**src/rtl/nibble_add_scheduler.sv**
```systemverilog
// -----------------------------------------------------------------------------
// nibble_add_scheduler
//
// Shares one external 4-bit adder slice between two requesters. A granted
// operation is a (4*NIBBLES)-bit unsigned add run one nibble per cycle, from
// the least-significant nibble upwards. The carry is passed from one nibble
// to the next through r_carry. The block assembles the full sum and reports
// the final carry-out as unsigned overflow.
//
// Sequence per operation: IDLE -> LOAD (gnt pulse) -> RUN (NIBBLES cycles)
// -> DONE (done pulse) -> IDLE. If both requests are high in IDLE, the grant
// alternates between the two requesters (round-robin).
//
// Ports
//   clk, rst          clock (rising edge), asynchronous active-high reset
//   reqN              request from requester N (N = 0, 1)
//   aN, bN, cinN      operands and carry-in, sampled at the end of the gnt cycle
//   gntN              one-cycle grant pulse (LOAD state)
//   doneN             one-cycle completion pulse (DONE state)
//   result, overflow  sum and carry-out of the top nibble; valid while doneN=1
//   owner             requester currently or most recently granted
//   busy              high in LOAD, RUN and DONE
//   add_a, add_b      operand nibbles to the external adder (0 outside RUN)
//   add_cin           carry-in to the external adder (0 outside RUN)
//   add_sum, add_cout combinational sum and carry-out from the external adder
// -----------------------------------------------------------------------------
module nibble_add_scheduler #(
  parameter int NIBBLES = 16
) (
  input  logic                   clk,
  input  logic                   rst,
  input  logic                   req0,
  input  logic [4*NIBBLES-1:0]   a0,
  input  logic [4*NIBBLES-1:0]   b0,
  input  logic                   cin0,
  output logic                   gnt0,
  output logic                   done0,
  input  logic                   req1,
  input  logic [4*NIBBLES-1:0]   a1,
  input  logic [4*NIBBLES-1:0]   b1,
  input  logic                   cin1,
  output logic                   gnt1,
  output logic                   done1,
  output logic [4*NIBBLES-1:0]   result,
  output logic                   overflow,
  output logic                   owner,
  output logic                   busy,
  output logic [3:0]             add_a,
  output logic [3:0]             add_b,
  output logic                   add_cin,
  input  logic [3:0]             add_sum,
  input  logic                   add_cout
);

  localparam int W     = 4 * NIBBLES;
  localparam int IDX_W = (NIBBLES > 1) ? $clog2(NIBBLES) : 1;

  typedef enum logic [1:0] {
    S_IDLE,
    S_LOAD,
    S_RUN,
    S_DONE
  } state_t;

  state_t             r_state;
  state_t             w_next;
  logic               r_owner;
  logic               r_last_owner;
  logic [IDX_W-1:0]   r_idx;
  logic               r_carry;
  logic [W-1:0]       r_sha;
  logic [W-1:0]       r_shb;
  logic [W-1:0]       r_result;
  logic               r_overflow;

  logic               w_grant;
  logic               w_sel;
  logic               w_last;

  assign w_last = (r_idx == IDX_W'(NIBBLES - 1));

  // ---------------------------------------------------------------------------
  // Next-state and output decode
  // ---------------------------------------------------------------------------
  always_comb begin
    // NOTE: every signal gets a default before the case so that no path
    // leaves one unassigned; an unassigned path would infer a latch.
    w_next  = r_state;
    w_grant = 1'b0;
    w_sel   = r_owner;
    gnt0    = 1'b0;
    gnt1    = 1'b0;
    done0   = 1'b0;
    done1   = 1'b0;
    add_a   = 4'h0;
    add_b   = 4'h0;
    add_cin = 1'b0;

    case (r_state)
      S_IDLE: begin
        if (req0 && req1) begin
          // Tie: give it to whoever did not go last.
          w_grant = 1'b1;
          w_sel   = ~r_last_owner;
        end else if (req0) begin
          w_grant = 1'b1;
          w_sel   = 1'b0;
        end else if (req1) begin
          w_grant = 1'b1;
          w_sel   = 1'b1;
        end
        if (w_grant) begin
          w_next = S_LOAD;
        end
      end

      S_LOAD: begin
        gnt0   = ~r_owner;
        gnt1   = r_owner;
        w_next = S_RUN;
      end

      S_RUN: begin
        add_a   = r_sha[4*r_idx +: 4];
        add_b   = r_shb[4*r_idx +: 4];
        add_cin = r_carry;
        if (w_last) begin
          w_next = S_DONE;
        end
      end

      S_DONE: begin
        done0  = ~r_owner;
        done1  = r_owner;
        w_next = S_IDLE;
      end

      default: begin
        w_next = S_IDLE;
      end
    endcase
  end

  // ---------------------------------------------------------------------------
  // Control and result registers
  // ---------------------------------------------------------------------------
  // NOTE: sequential state is updated with non-blocking assignments only, so
  // every register samples values from before the edge regardless of order.
  always_ff @(posedge clk or posedge rst) begin
    if (rst) begin
      r_state      <= S_IDLE;
      r_owner      <= 1'b0;
      r_last_owner <= 1'b1;
      r_idx        <= '0;
      r_carry      <= 1'b0;
      r_result     <= '0;
      r_overflow   <= 1'b0;
    end else begin
      r_state <= w_next;
      case (r_state)
        S_IDLE: begin
          if (w_grant) begin
            r_owner <= w_sel;
          end
        end
        S_LOAD: begin
          r_carry <= r_owner ? cin1 : cin0;
          r_idx   <= '0;
        end
        S_RUN: begin
          r_result[4*r_idx +: 4] <= add_sum;
          r_carry                <= add_cout;
          r_idx                  <= r_idx + 1'b1;
          if (w_last) begin
            r_overflow <= add_cout;
          end
        end
        S_DONE: begin
          r_last_owner <= r_owner;
        end
        default: ;
      endcase
    end
  end

  // ---------------------------------------------------------------------------
  // Operand shadow registers
  // ---------------------------------------------------------------------------
  // NOTE: the shadows are always written in LOAD before RUN reads them, and
  // they never reach an output outside RUN, so they carry no reset.
  always_ff @(posedge clk) begin
    if (r_state == S_LOAD) begin
      r_sha <= r_owner ? a1 : a0;
      r_shb <= r_owner ? b1 : b0;
    end
  end

  assign result   = r_result;
  assign overflow = r_overflow;
  assign owner    = r_owner;
  assign busy     = (r_state != S_IDLE);

endmodule

```
**config.mk**
```make
export PLATFORM = asap7
export DESIGN_NAME = nibble_add_scheduler
export DESIGN_NICKNAME = d
export VERILOG_FILES = /design/src/rtl/nibble_add_scheduler.sv
export SDC_FILE = /design/constraint.sdc
export NUM_CORES = 1
export LEC_CHECK = 0
export BUFFER_PORTS_ARGS = -buffer_cell BUFx4_ASAP7_75t_R
export CORE_UTILIZATION = 47
export CORNER = TC
export CTS_CLUSTER_DIAMETER = 40
export CTS_CLUSTER_SIZE = 10
export DETAILED_ROUTE_END_ITERATION = 16
export PLACE_DENSITY = 0.74
export SLEW_MARGIN = 15
export SYNTH_ARGS = -nofsm -noshare
export SYNTH_HDL_FRONTEND = slang
export SYNTH_SLANG_ARGS = --single-unit
```
**constraint.sdc**
```tcl
# times in ps, capacitances in fF
create_clock -name clk -period 320 [get_ports clk]
set_input_delay 16 -clock clk [delete_from_list [all_inputs] [get_ports clk]]
set_output_delay 16 -clock clk [all_outputs]
set_load 2 [all_outputs]
```
==> results of run 1 <==
==> worst reg2reg max path: stages, from the launching register on <==
cell	delay (ps)
DFFASRHQNx1_ASAP7_75t_R	84
INVx1_ASAP7_75t_R	27
BUFx3_ASAP7_75t_R	28
NAND2x1_ASAP7_75t_R	34
BUFx24_ASAP7_75t_R	48
AOI21x1_ASAP7_75t_R	76
BUFx2_ASAP7_75t_R	25
==> worst paths after layout <==
check / cells past startpoint / startpoint / end / slack [ps]
max in group asynchronous: 6 / rst / r_last_owner$_DFFE_PP1P_ / 232
worst max-delay path: 7 / r_idx[1]$_DFFE_PP0P_ / add_b[0] / -80
worst max register to register: 6 / r_state[0]$_DFFE_PP0P_ / r_sha[42]$_DFFE_PP_ / -20
worst min register to register: 1 / r_shb[22]$_DFFE_PP_ / r_shb[22]$_DFFE_PP_ / 52
min in group asynchronous: 6 / rst / result[40]$_DFFE_PP0P_ / 12
worst min-delay path: 6 / b1[55] / r_shb[55]$_DFFE_PP_ / 2
==> through the flow <==
stage,instance area [sq um],cells,TNS [ps]
global route,261,2564,-884
finish,261,2564,-896
floorplan,165,1373,0
CTS,232,2188,-568
global placement,200,1783,0
detailed placement,200,1783,0
==> per-layer routing <==
metal / vias to the layer above / wire [um] / GRT usage [%]
M7: - / 8 / 0
M6: 6 / 0 / 0
M5: 8 / 389 / 4.28
M4: 327 / 553 / 3.81
M3: 1333 / 2930 / 24.5
M2: 8757 / 1670 / 25.4
M1: 6417 / - / -
==> layout make-up <==
type,count,area share [%]
clock buffers,35,1.87
clock inverters,1,0.123
inverters,254,4.35
multi-input cells,742,29.5
flip-flops and latches,202,25.1
well taps,136,1.52
tie cells,74,1.24
repair buffers,1119,36.2
repair inverters,1,0.0391
==> state kept, by name (all words and copies together), names as in the netlist <==
| signal | cells |
|---|---|
| r_sha | 64 |
| r_shb | 64 |
| result | 64 |
| r_idx | 4 |
| r_state | 2 |
| overflow | 1 |
| owner | 1 |
| r_carry | 1 |
| r_last_owner | 1 |
==> cell usage in the layout (no fill, tap or decap), types with 3 or more instances in the layout <==
cell type                  n
NOR2x1_ASAP7_75t_R        13
AND2x2_ASAP7_75t_R        26
BUFx6f_ASAP7_75t_R        11
OR4x1_ASAP7_75t_R         18
BUFx8_ASAP7_75t_R         23
NAND2x1_ASAP7_75t_R      236
BUFx3_ASAP7_75t_R         17
INVx2_ASAP7_75t_R          3
OA21x2_ASAP7_75t_R        55
AO21x1_ASAP7_75t_R        33
BUFx4_ASAP7_75t_R        343
AO32x1_ASAP7_75t_R         3
DFFHQNx1_ASAP7_75t_R     128
AO222x2_ASAP7_75t_R        8
INVx1_ASAP7_75t_R        249
OA211x2_ASAP7_75t_R      176
TIEHIx1_ASAP7_75t_R       74
BUFx4f_ASAP7_75t_R         6
OR5x1_ASAP7_75t_R          4
OR3x1_ASAP7_75t_R          3
AOI21x1_ASAP7_75t_R      144
DFFASRHQNx1_ASAP7_75t_R   74
BUFx2_ASAP7_75t_R        747
AND3x1_ASAP7_75t_R        11
==> cell families after synthesis <==
group	count (synthesis)	share of synthesized area [%]
AO/OA/AOI/OAI	422	29.5
buffers and inverters	355	12.4
AND/OR/NAND/NOR	319	17.6
flip-flops	202	40.3
XOR/XNOR	1	0.0988
other	1	0.0269
==> power by group <==
group	switching (uW)	internal (uW)
Clock	258	281
Sequential	298	1340
Combinational	1340	1570
Total	1900	3200
==> repair_timing <==
| action | 4_1_cts | 5_1_grt |
|---|---|---|
| setup endpoints to repair | 9 | 65 |
| setup buffers | 3 | 2 |
| resized for setup | 12 | 20 |
| hold buffers | 366 | 379 |
| endpoints found under the hold margin | 217 | 129 |
| cloned | 0 | 3 |
| pin swaps | 0 | 12 |
==> impl_results.html, run 1 <==
<table>
<tr><th>Metric</th><th>Value</th></tr>
<tr><th colspan="2">Critical path</th></tr>
<tr><td>Critical Path Fanout Max</td><td>8</td></tr>
<tr><td>Gate family responsible for the most delay along the worst path</td><td>buffers and inverters</td></tr>
<tr><td>Arrival time of data at the critical path endpoint</td><td>384 ps</td></tr>
<tr><td>Worst-path cell with the longest stage delay</td><td>DFFASRHQNx1_ASAP7_75t_R</td></tr>
<tr><td>Setup CP Type</td><td>register to output pin</td></tr>
<tr><td>Crit path capture type</td><td>output pin</td></tr>
<tr><td>Critical Path, Cell by Cell</td><td>BUFx6f -&gt; BUFx4f -&gt; NAND2x1 -&gt; OA211x2 -&gt; OR4x1 -&gt; AO222x2 -&gt; BUFx4</td></tr>
<tr><td>CP startpoint kind</td><td>register</td></tr>
<tr><td>Required time of the critical path</td><td>304 ps</td></tr>
<tr><td>Delay of the slowest cell on the worst path</td><td>64 ps</td></tr>
<tr><td>Combined buffer and inverter count along the critical path</td><td>3</td></tr>
<tr><th colspan="2">Pwr</th></tr>
<tr><td>Post-route total power</td><td>5090 uW</td></tr>
<tr><td>VDD IR-drop max</td><td>8170 uV</td></tr>
<tr><td>LEAKAGE</td><td>0.228 uW</td></tr>
<tr><td>Power density cells</td><td>19500 mW/mm^2</td></tr>
<tr><th colspan="2">Timing</th></tr>
<tr><td>Highest clock rate</td><td>2500 MHz</td></tr>
<tr><td>Post-route fraction of the period consumed by the critical path</td><td>125%</td></tr>
<tr><td>Clock period minus final worst setup slack</td><td>400 ps</td></tr>
<tr><td>Unrepaired setup endpoints after global routing</td><td>yes</td></tr>
<tr><td>Pins Over Slew Limit</td><td>0</td></tr>
<tr><td>Final worst clock skew</td><td>8.06 ps</td></tr>
<tr><td>Slew margin rel.</td><td>52.5%</td></tr>
<tr><td>Hold slack final</td><td>2.45 ps</td></tr>
<tr><td>Transition time at the pin with the least slew margin</td><td>152 ps</td></tr>
<tr><td>Final Hold Violating Endpoints</td><td>0</td></tr>
<tr><td># setup viols final</td><td>57</td></tr>
<tr><td>Worst Setup Slack, final</td><td>-80.1 ps</td></tr>
<tr><th colspan="2">Place</th></tr>
<tr><td>Pre-CTS setup slack</td><td>20.3 ps</td></tr>
<tr><td>Total of buffers placed on input and output ports</td><td>346</td></tr>
<tr><td>Final estimated routing congestion in global placement</td><td>0.585</td></tr>
<tr><td>HPWL after detailed placement</td><td>2.98 mm</td></tr>
<tr><th colspan="2">Global route</th></tr>
<tr><td>Via count of the first global-routing pass</td><td>13700</td></tr>
<tr><td>Largest net degree at the start of global routing</td><td>74</td></tr>
<tr><td>All-Layer GR Usage</td><td>11.9%</td></tr>
<tr><td>Grt ovf</td><td>0</td></tr>
<tr><td>Global-route wire length before repair</td><td>6.67 mm</td></tr>
<tr><th colspan="2">Die</th></tr>
<tr><td>Die Y</td><td>20.6 um</td></tr>
<tr><td>Number of rows created at floorplan</td><td>68</td></tr>
<tr><td>Top Ports</td><td>347</td></tr>
<tr><td>Overall die area</td><td>424 sq um</td></tr>
<tr><td>Placeable core region</td><td>340 sq um</td></tr>
<tr><td>Initial Utilization</td><td>47.7%</td></tr>
<tr><td>Floorplan die width</td><td>20.6 um</td></tr>
<tr><th colspan="2">Synth</th></tr>
<tr><td>Share of Yosys cell area claimed by the top area cell type</td><td>23.0%</td></tr>
<tr><td>Top_reg_cell synth</td><td>DFFHQNx1_ASAP7_75t_R</td></tr>
<tr><td>Post-synth design cell area</td><td>162 sq um</td></tr>
<tr><td>Synth top cells by count</td><td>INVx1_ASAP7_75t_R (251), NAND2x1_ASAP7_75t_R (236), OA211x2_ASAP7_75t_R (176)</td></tr>
<tr><td>Synth area leaders</td><td>DFFHQNx1_ASAP7_75t_R (23%), DFFASRHQNx1_ASAP7_75t_R (17%), NAND2x1_ASAP7_75t_R (13%), OA211x2_ASAP7_75t_R (13%), AOI21x1_ASAP7_75t_R (10%)</td></tr>
<tr><td>Async SR Flop Fraction</td><td>36.6%</td></tr>
<tr><td>Synth Instances</td><td>1300</td></tr>
<tr><td>Most numerous cell in the Yosys netlist</td><td>INVx1_ASAP7_75t_R</td></tr>
<tr><td>Number of synthesized register bits</td><td>202</td></tr>
<tr><td>Number of distinct library cells after synthesis</td><td>32</td></tr>
<tr><td>Yosys warning total</td><td>1</td></tr>
<tr><td>Cell accounting for the most synthesized area</td><td>DFFHQNx1_ASAP7_75t_R</td></tr>
<tr><td>Avg Synthesized Cell Area</td><td>0.125 sq um</td></tr>
<tr><td>Sequential-to-total area share from yosys stat</td><td>40.3%</td></tr>
<tr><th colspan="2">Clock network</th></tr>
<tr><td>Clk sinks</td><td>202</td></tr>
<tr><td>Buffer levels on the longest clock path</td><td>3</td></tr>
<tr><td>CTS tree</td><td>built</td></tr>
<tr><td>TritonCTS buffer count</td><td>24</td></tr>
<tr><td>Root Driver</td><td>BUFx4_ASAP7_75t_R</td></tr>
<tr><td>Post-CTS clock slew at the launch and capture registers of the worst setup and hold paths</td><td>17 ps</td></tr>
<tr><td>Level count of the clock H-tree</td><td>1</td></tr>
<tr><td>Insertion delay to the later sink of the worst-skew pair</td><td>97 ps</td></tr>
<tr><th colspan="2">Route</th></tr>
<tr><td>Wire length reported by the detailed router</td><td>5.55 mm</td></tr>
<tr><td>Routed wire length per instance</td><td>2.17 um</td></tr>
<tr><td>Initial DRT Pass Iterations</td><td>4</td></tr>
<tr><td>Drc violations</td><td>0</td></tr>
<tr><td>Post-DR vias/cell</td><td>6.57</td></tr>
<tr><td>Number of nets with antenna violations after routing</td><td>0</td></tr>
<tr><td>Number of violations reported at the end of detailed-routing iteration 0</td><td>378</td></tr>
<tr><td>Vias</td><td>16800</td></tr>
<tr><th colspan="2">Layout</th></tr>
<tr><td>Share of final-layout standard cells stronger than drive strength 1</td><td>59.1%</td></tr>
<tr><td>Area of the multi-input gates</td><td>77.0 sq um</td></tr>
<tr><td>Flip-flop and latch area</td><td>65.4 sq um</td></tr>
<tr><td>Antenna Diode Count</td><td>0</td></tr>
<tr><td>Area growth from synthesis to layout</td><td>60.7%</td></tr>
<tr><td>Filler Cell Count</td><td>1446</td></tr>
<tr><td>Core occupancy in the finished layout</td><td>76.7%</td></tr>
<tr><td>NumNets Final</td><td>2685</td></tr>
<tr><th colspan="2">Status</th></tr>
<tr><td>Violated checks</td><td>negative setup slack</td></tr>
<tr><td>Result of the run</td><td>finished, violations left</td></tr>
<tr><th colspan="2">Worst hold path</th></tr>
<tr><td>Worst hold path class</td><td>primary input to register</td></tr>
<tr><th colspan="2">Job</th></tr>
<tr><td>Max-cap violation count</td><td>0</td></tr>
</table>
(Power assumes the default switching activity.)
==> run 2, diff against run 1 <==
--- a/config.mk
+++ b/config.mk
@@ -11,6 +11,7 @@
 export CTS_CLUSTER_DIAMETER = 40
 export CTS_CLUSTER_SIZE = 10
 export DETAILED_ROUTE_END_ITERATION = 16
+export MAX_ROUTING_LAYER = M5
 export PLACE_DENSITY = 0.74
 export SLEW_MARGIN = 15
 export SYNTH_ARGS = -nofsm -noshare
==> constraint.sdc (replaced) <==
# times in ps, capacitances in fF
create_clock -name clk -period 320 [get_ports clk]
set_input_delay 64 -clock clk [delete_from_list [all_inputs] [get_ports clk]]
set_output_delay 64 -clock clk [all_outputs]
set_load 2 [all_outputs]
==> impl_results.html, run 2 (same netlist as run 1, synthesis figures left out) <==
<table>
<tr><th>Metric</th><th>Value</th></tr>
<tr><th colspan="2">Place</th></tr>
<tr><td>Final estimated routing congestion in global placement</td><td>0.632 (+8.0%)</td></tr>
<tr><td>HPWL after detailed placement</td><td>3.07 mm (+3.0%)</td></tr>
<tr><td>Number of instances in the placed design</td><td>1793 (+0.56%)</td></tr>
<tr><td>Total of buffers placed on input and output ports</td><td>346 (unchanged)</td></tr>
<tr><th colspan="2">Pwr</th></tr>
<tr><td>Proportion of power drawn by the clock network</td><td>11.7% (+1.1 points)</td></tr>
<tr><td>Power density cells</td><td>21600 mW/mm^2 (+11%)</td></tr>
<tr><td>Cell internal pwr</td><td>2830 uW (-11%)</td></tr>
<tr><td>LEAKAGE</td><td>0.177 uW (-22%)</td></tr>
<tr><td>VDD IR-drop max</td><td>9010 uV (+10%)</td></tr>
<tr><td>Sw Share</td><td>37.7% (+0.50 points)</td></tr>
<tr><td>Net switching component of the power</td><td>1710 uW (-9.6%)</td></tr>
<tr><td>Combinational power share</td><td>52.2% (-5.0 points)</td></tr>
<tr><td>Reg power frac</td><td>36.1% (+3.9 points)</td></tr>
<tr><th colspan="2">Die</th></tr>
<tr><td>Top Ports</td><td>347 (unchanged)</td></tr>
<tr><td>Initial Utilization</td><td>47.7% (unchanged)</td></tr>
<tr><td>Overall die area</td><td>424 sq um (unchanged)</td></tr>
<tr><td>Die Y</td><td>20.6 um (unchanged)</td></tr>
<tr><td>Number of rows created at floorplan</td><td>68 (unchanged)</td></tr>
<tr><td>Floorplan die width</td><td>20.6 um (unchanged)</td></tr>
<tr><td>Placeable core region</td><td>340 sq um (unchanged)</td></tr>
<tr><th colspan="2">Critical path</th></tr>
<tr><td>Reg-to-Reg End</td><td>r_shb[58]$_DFFE_PP_</td></tr>
<tr><td>Arrival time of data at the critical path endpoint</td><td>378 ps (-6 ps)</td></tr>
<tr><td>Crit path capture type</td><td>output pin</td></tr>
<tr><td>Required time of the critical path</td><td>256 ps (-48 ps)</td></tr>
<tr><td>CP startpoint kind</td><td>register</td></tr>
<tr><td>Setup CP Type</td><td>register to output pin</td></tr>
<tr><td>Worst setup path start</td><td>r_idx[1]$_DFFE_PP0P_</td></tr>
<tr><td>Reg2reg path depth</td><td>8 (+2)</td></tr>
<tr><td>Critical Path Fanout Max</td><td>9 (+1)</td></tr>
<tr><td>Most numerous cell on the critical path</td><td>BUFx6f_ASAP7_75t_R</td></tr>
<tr><td>Critical Path, Cell by Cell</td><td>BUFx6f -&gt; INVx11 -&gt; NAND2x1 -&gt; OA211x2 -&gt; OR4x1 -&gt; AO222x2 -&gt; BUFx6f</td></tr>
<tr><td>Origin of the critical flop-to-flop path</td><td>r_state[0]$_DFFE_PP0P_</td></tr>
<tr><td>Setup crit end</td><td>add_b[0]</td></tr>
<tr><td>Worst-path cell with the longest stage delay</td><td>DFFASRHQNx1_ASAP7_75t_R</td></tr>
<tr><td>FF-to-FF setup slack</td><td>-10 ps (+10 ps)</td></tr>
<tr><td>Delay of the slowest cell on the worst path</td><td>74 ps (+11 ps)</td></tr>
<tr><th colspan="2">Clock network</th></tr>
<tr><td>Post-CTS clock slew at the launch and capture registers of the worst setup and hold paths</td><td>16 ps (about the same)</td></tr>
<tr><td>CTS tree</td><td>built</td></tr>
<tr><td>TritonCTS buffer count</td><td>24 (unchanged)</td></tr>
<tr><td>Clk sinks</td><td>202 (unchanged)</td></tr>
<tr><td>Insertion delay to the later sink of the worst-skew pair</td><td>95 ps (about the same)</td></tr>
<tr><td>Buffer levels on the longest clock path</td><td>3 (unchanged)</td></tr>
<tr><td>Root Driver</td><td>BUFx4_ASAP7_75t_R</td></tr>
<tr><td>Level count of the clock H-tree</td><td>1 (unchanged)</td></tr>
<tr><th colspan="2">Layout</th></tr>
<tr><td>Most common cell after layout, fill and taps aside</td><td>BUFx4_ASAP7_75t_R</td></tr>
<tr><td>NumNets Final</td><td>1977 (-26%)</td></tr>
<tr><td>Leading cell types in the layout, fill and taps excluded</td><td>BUFx4_ASAP7_75t_R (335), INVx1_ASAP7_75t_R (247), NAND2x1_ASAP7_75t_R (235)</td></tr>
<tr><td>Final non-filler cell total</td><td>1856 (-28%)</td></tr>
<tr><td>Share of final-layout standard cells stronger than drive strength 1</td><td>42.7% (-16 points)</td></tr>
<tr><td>Antenna Diode Count</td><td>0 (unchanged)</td></tr>
<tr><td>Area growth from synthesis to layout</td><td>29.5%</td></tr>
<tr><th colspan="2">Timing</th></tr>
<tr><td>Worst Setup Slack, final</td><td>-122 ps (-41.6 ps)</td></tr>
<tr><td>Slew margin rel.</td><td>57.8% (+5.4 points)</td></tr>
<tr><td>Unrepaired setup endpoints after global routing</td><td>yes</td></tr>
<tr><td>Clock period minus final worst setup slack</td><td>442 ps (+41.6 ps)</td></tr>
<tr><td>Transition time at the pin with the least slew margin</td><td>135 ps (-17.2 ps)</td></tr>
<tr><td>Highest clock rate</td><td>2260 MHz (-9.4%)</td></tr>
<tr><td>Final sum of negative setup slack</td><td>-1160 ps (-264 ps)</td></tr>
<tr><td>Final worst clock skew</td><td>7.21 ps (-0.855 ps)</td></tr>
<tr><td>Pins Over Slew Limit</td><td>0 (unchanged)</td></tr>
<tr><td># setup viols final</td><td>37 (-35%)</td></tr>
<tr><td>Post-route fraction of the period consumed by the critical path</td><td>138% (+13 points)</td></tr>
<tr><td>Final Hold Violating Endpoints</td><td>0 (unchanged)</td></tr>
<tr><th colspan="2">Global route</th></tr>
<tr><td>Grt ovf</td><td>0 (unchanged)</td></tr>
<tr><td>Via count of the first global-routing pass</td><td>11900 (-13%)</td></tr>
<tr><td>Global-route wire length before repair</td><td>6.14 mm (-8.0%)</td></tr>
<tr><td>Largest net degree at the start of global routing</td><td>71 (-4.1%)</td></tr>
<tr><td>All-Layer GR Usage</td><td>14.3% (+2.5 points)</td></tr>
<tr><th colspan="2">Route</th></tr>
<tr><td>M4 WL post-DR</td><td>413 um (-25%)</td></tr>
<tr><td>Routed wire length per instance</td><td>2.13 um (-1.5%)</td></tr>
<tr><td>Vias</td><td>12600 (-25%)</td></tr>
<tr><td>M3 Wirelength</td><td>1.85 mm (-37%)</td></tr>
<tr><td>WL M2</td><td>1.45 mm (-13%)</td></tr>
<tr><td>Number of violations reported at the end of detailed-routing iteration 0</td><td>281 (-26%)</td></tr>
<tr><td>Wire length reported by the detailed router</td><td>3.96 mm (-29%)</td></tr>
<tr><td>Number of nets with antenna violations after routing</td><td>0 (unchanged)</td></tr>
<tr><td>Drc violations</td><td>0 (unchanged)</td></tr>
<tr><td>Post-DR vias/cell</td><td>6.81 (+3.6%)</td></tr>
<tr><td>Initial DRT Pass Iterations</td><td>4 (unchanged)</td></tr>
<tr><td>Top Metal Used</td><td>M5</td></tr>
<tr><th colspan="2">Worst hold path</th></tr>
<tr><td>Worst hold path class</td><td>primary input to register</td></tr>
<tr><th colspan="2">Status</th></tr>
<tr><td>Result of the run</td><td>finished, violations left</td></tr>
<tr><td>Violated checks</td><td>negative setup slack</td></tr>
<tr><th colspan="2">Job</th></tr>
<tr><td>Max-cap violation count</td><td>0 (unchanged)</td></tr>
</table>
## run 2: changes by cell type in the layout (fill, tap and decap cells not counted), sizes merged
cell and change:
BUF -710, INV +2
## run 2: routing by layer
layer | global-route usage [%] | up-vias
M1 | - | 5001
M3 | 21.3 | 803
M5 | 4.20 | 0
M2 | 24.7 | 6578
M7 | - | -
M6 | - | 0
M4 | 3.79 | 258
## run 2: stage by stage
stage                     util (%)  setup WS (ps)  instance area [sq um]  hold WS (ps)  total power (uW)
after floorplan                  -           11.7                    166          50.1              3420
after global placement        58.9          -22.1                    200          52.7              3860
after detailed placement      58.9          -24.5                    200          53.0              3890
after CTS                     61.3           -124                    208          4.12              4500
after global routing          61.8           -134                    210          3.17              4700
final                         61.8           -122                    210          8.09              4540
## run 2: worst min-delay path by stage
stage	start	endpoint	slack [ps]	depth (start not counted)
floorplan	r_shb[20]$_DFFE_PP_	r_shb[20]$_DFFE_PP_	50	1
global placement	r_sha[6]$_DFFE_PP_	r_sha[6]$_DFFE_PP_	53	1
detailed placement	r_shb[20]$_DFFE_PP_	r_shb[20]$_DFFE_PP_	53	1
CTS	add_sum[0]	result[0]$_DFFE_PP0P_	4	2
global route	add_sum[2]	result[18]$_DFFE_PP0P_	3	2
finish	add_sum[0]	result[36]$_DFFE_PP0P_	8	2
## run 2: worst max-delay path, delay by kind of cell, from the launching register on
family          cells  cell delay (ps)
buf+inv             3               71
simple gates        2               50
flops               1               74
compound gates      2               83
## run 2: timing repair
action / 4_1_cts / 5_1_grt
setup endpoints to repair: 77 / 149
pin swaps: 12 / 13
hold buffers: 5 / 0
gates resized for setup: 45 / 35
hold endpoints to repair: 21 / 0
gates cloned: 4 / 4
setup buffers: 12 / 2
## run 2: layout make-up
type / count / area, sq um
inverter: 254 / 11.4
multi-input combinational: 742 / 77.4
tap: 136 / 3.97
clock buffer: 35 / 4.88
timing repair buffer: 409 / 43.3
sequential: 202 / 65.4
tie: 74 / 3.24
clock inverter: 1 / 0.321
fill: 1849 / 130
timing repair inverter: 3 / 0.321
## run 2: power groups by stage
stage	Sequential (uW)	Clock [uW]	Combinational (uW)
2_1_floorplan	1600	0	1820
3_3_place_gp	1670	0	2200
3_5_place_dp	1670	0	2220
4_1_cts	1640	536	2320
5_1_grt	1660	560	2480
6_report	1640	531	2370
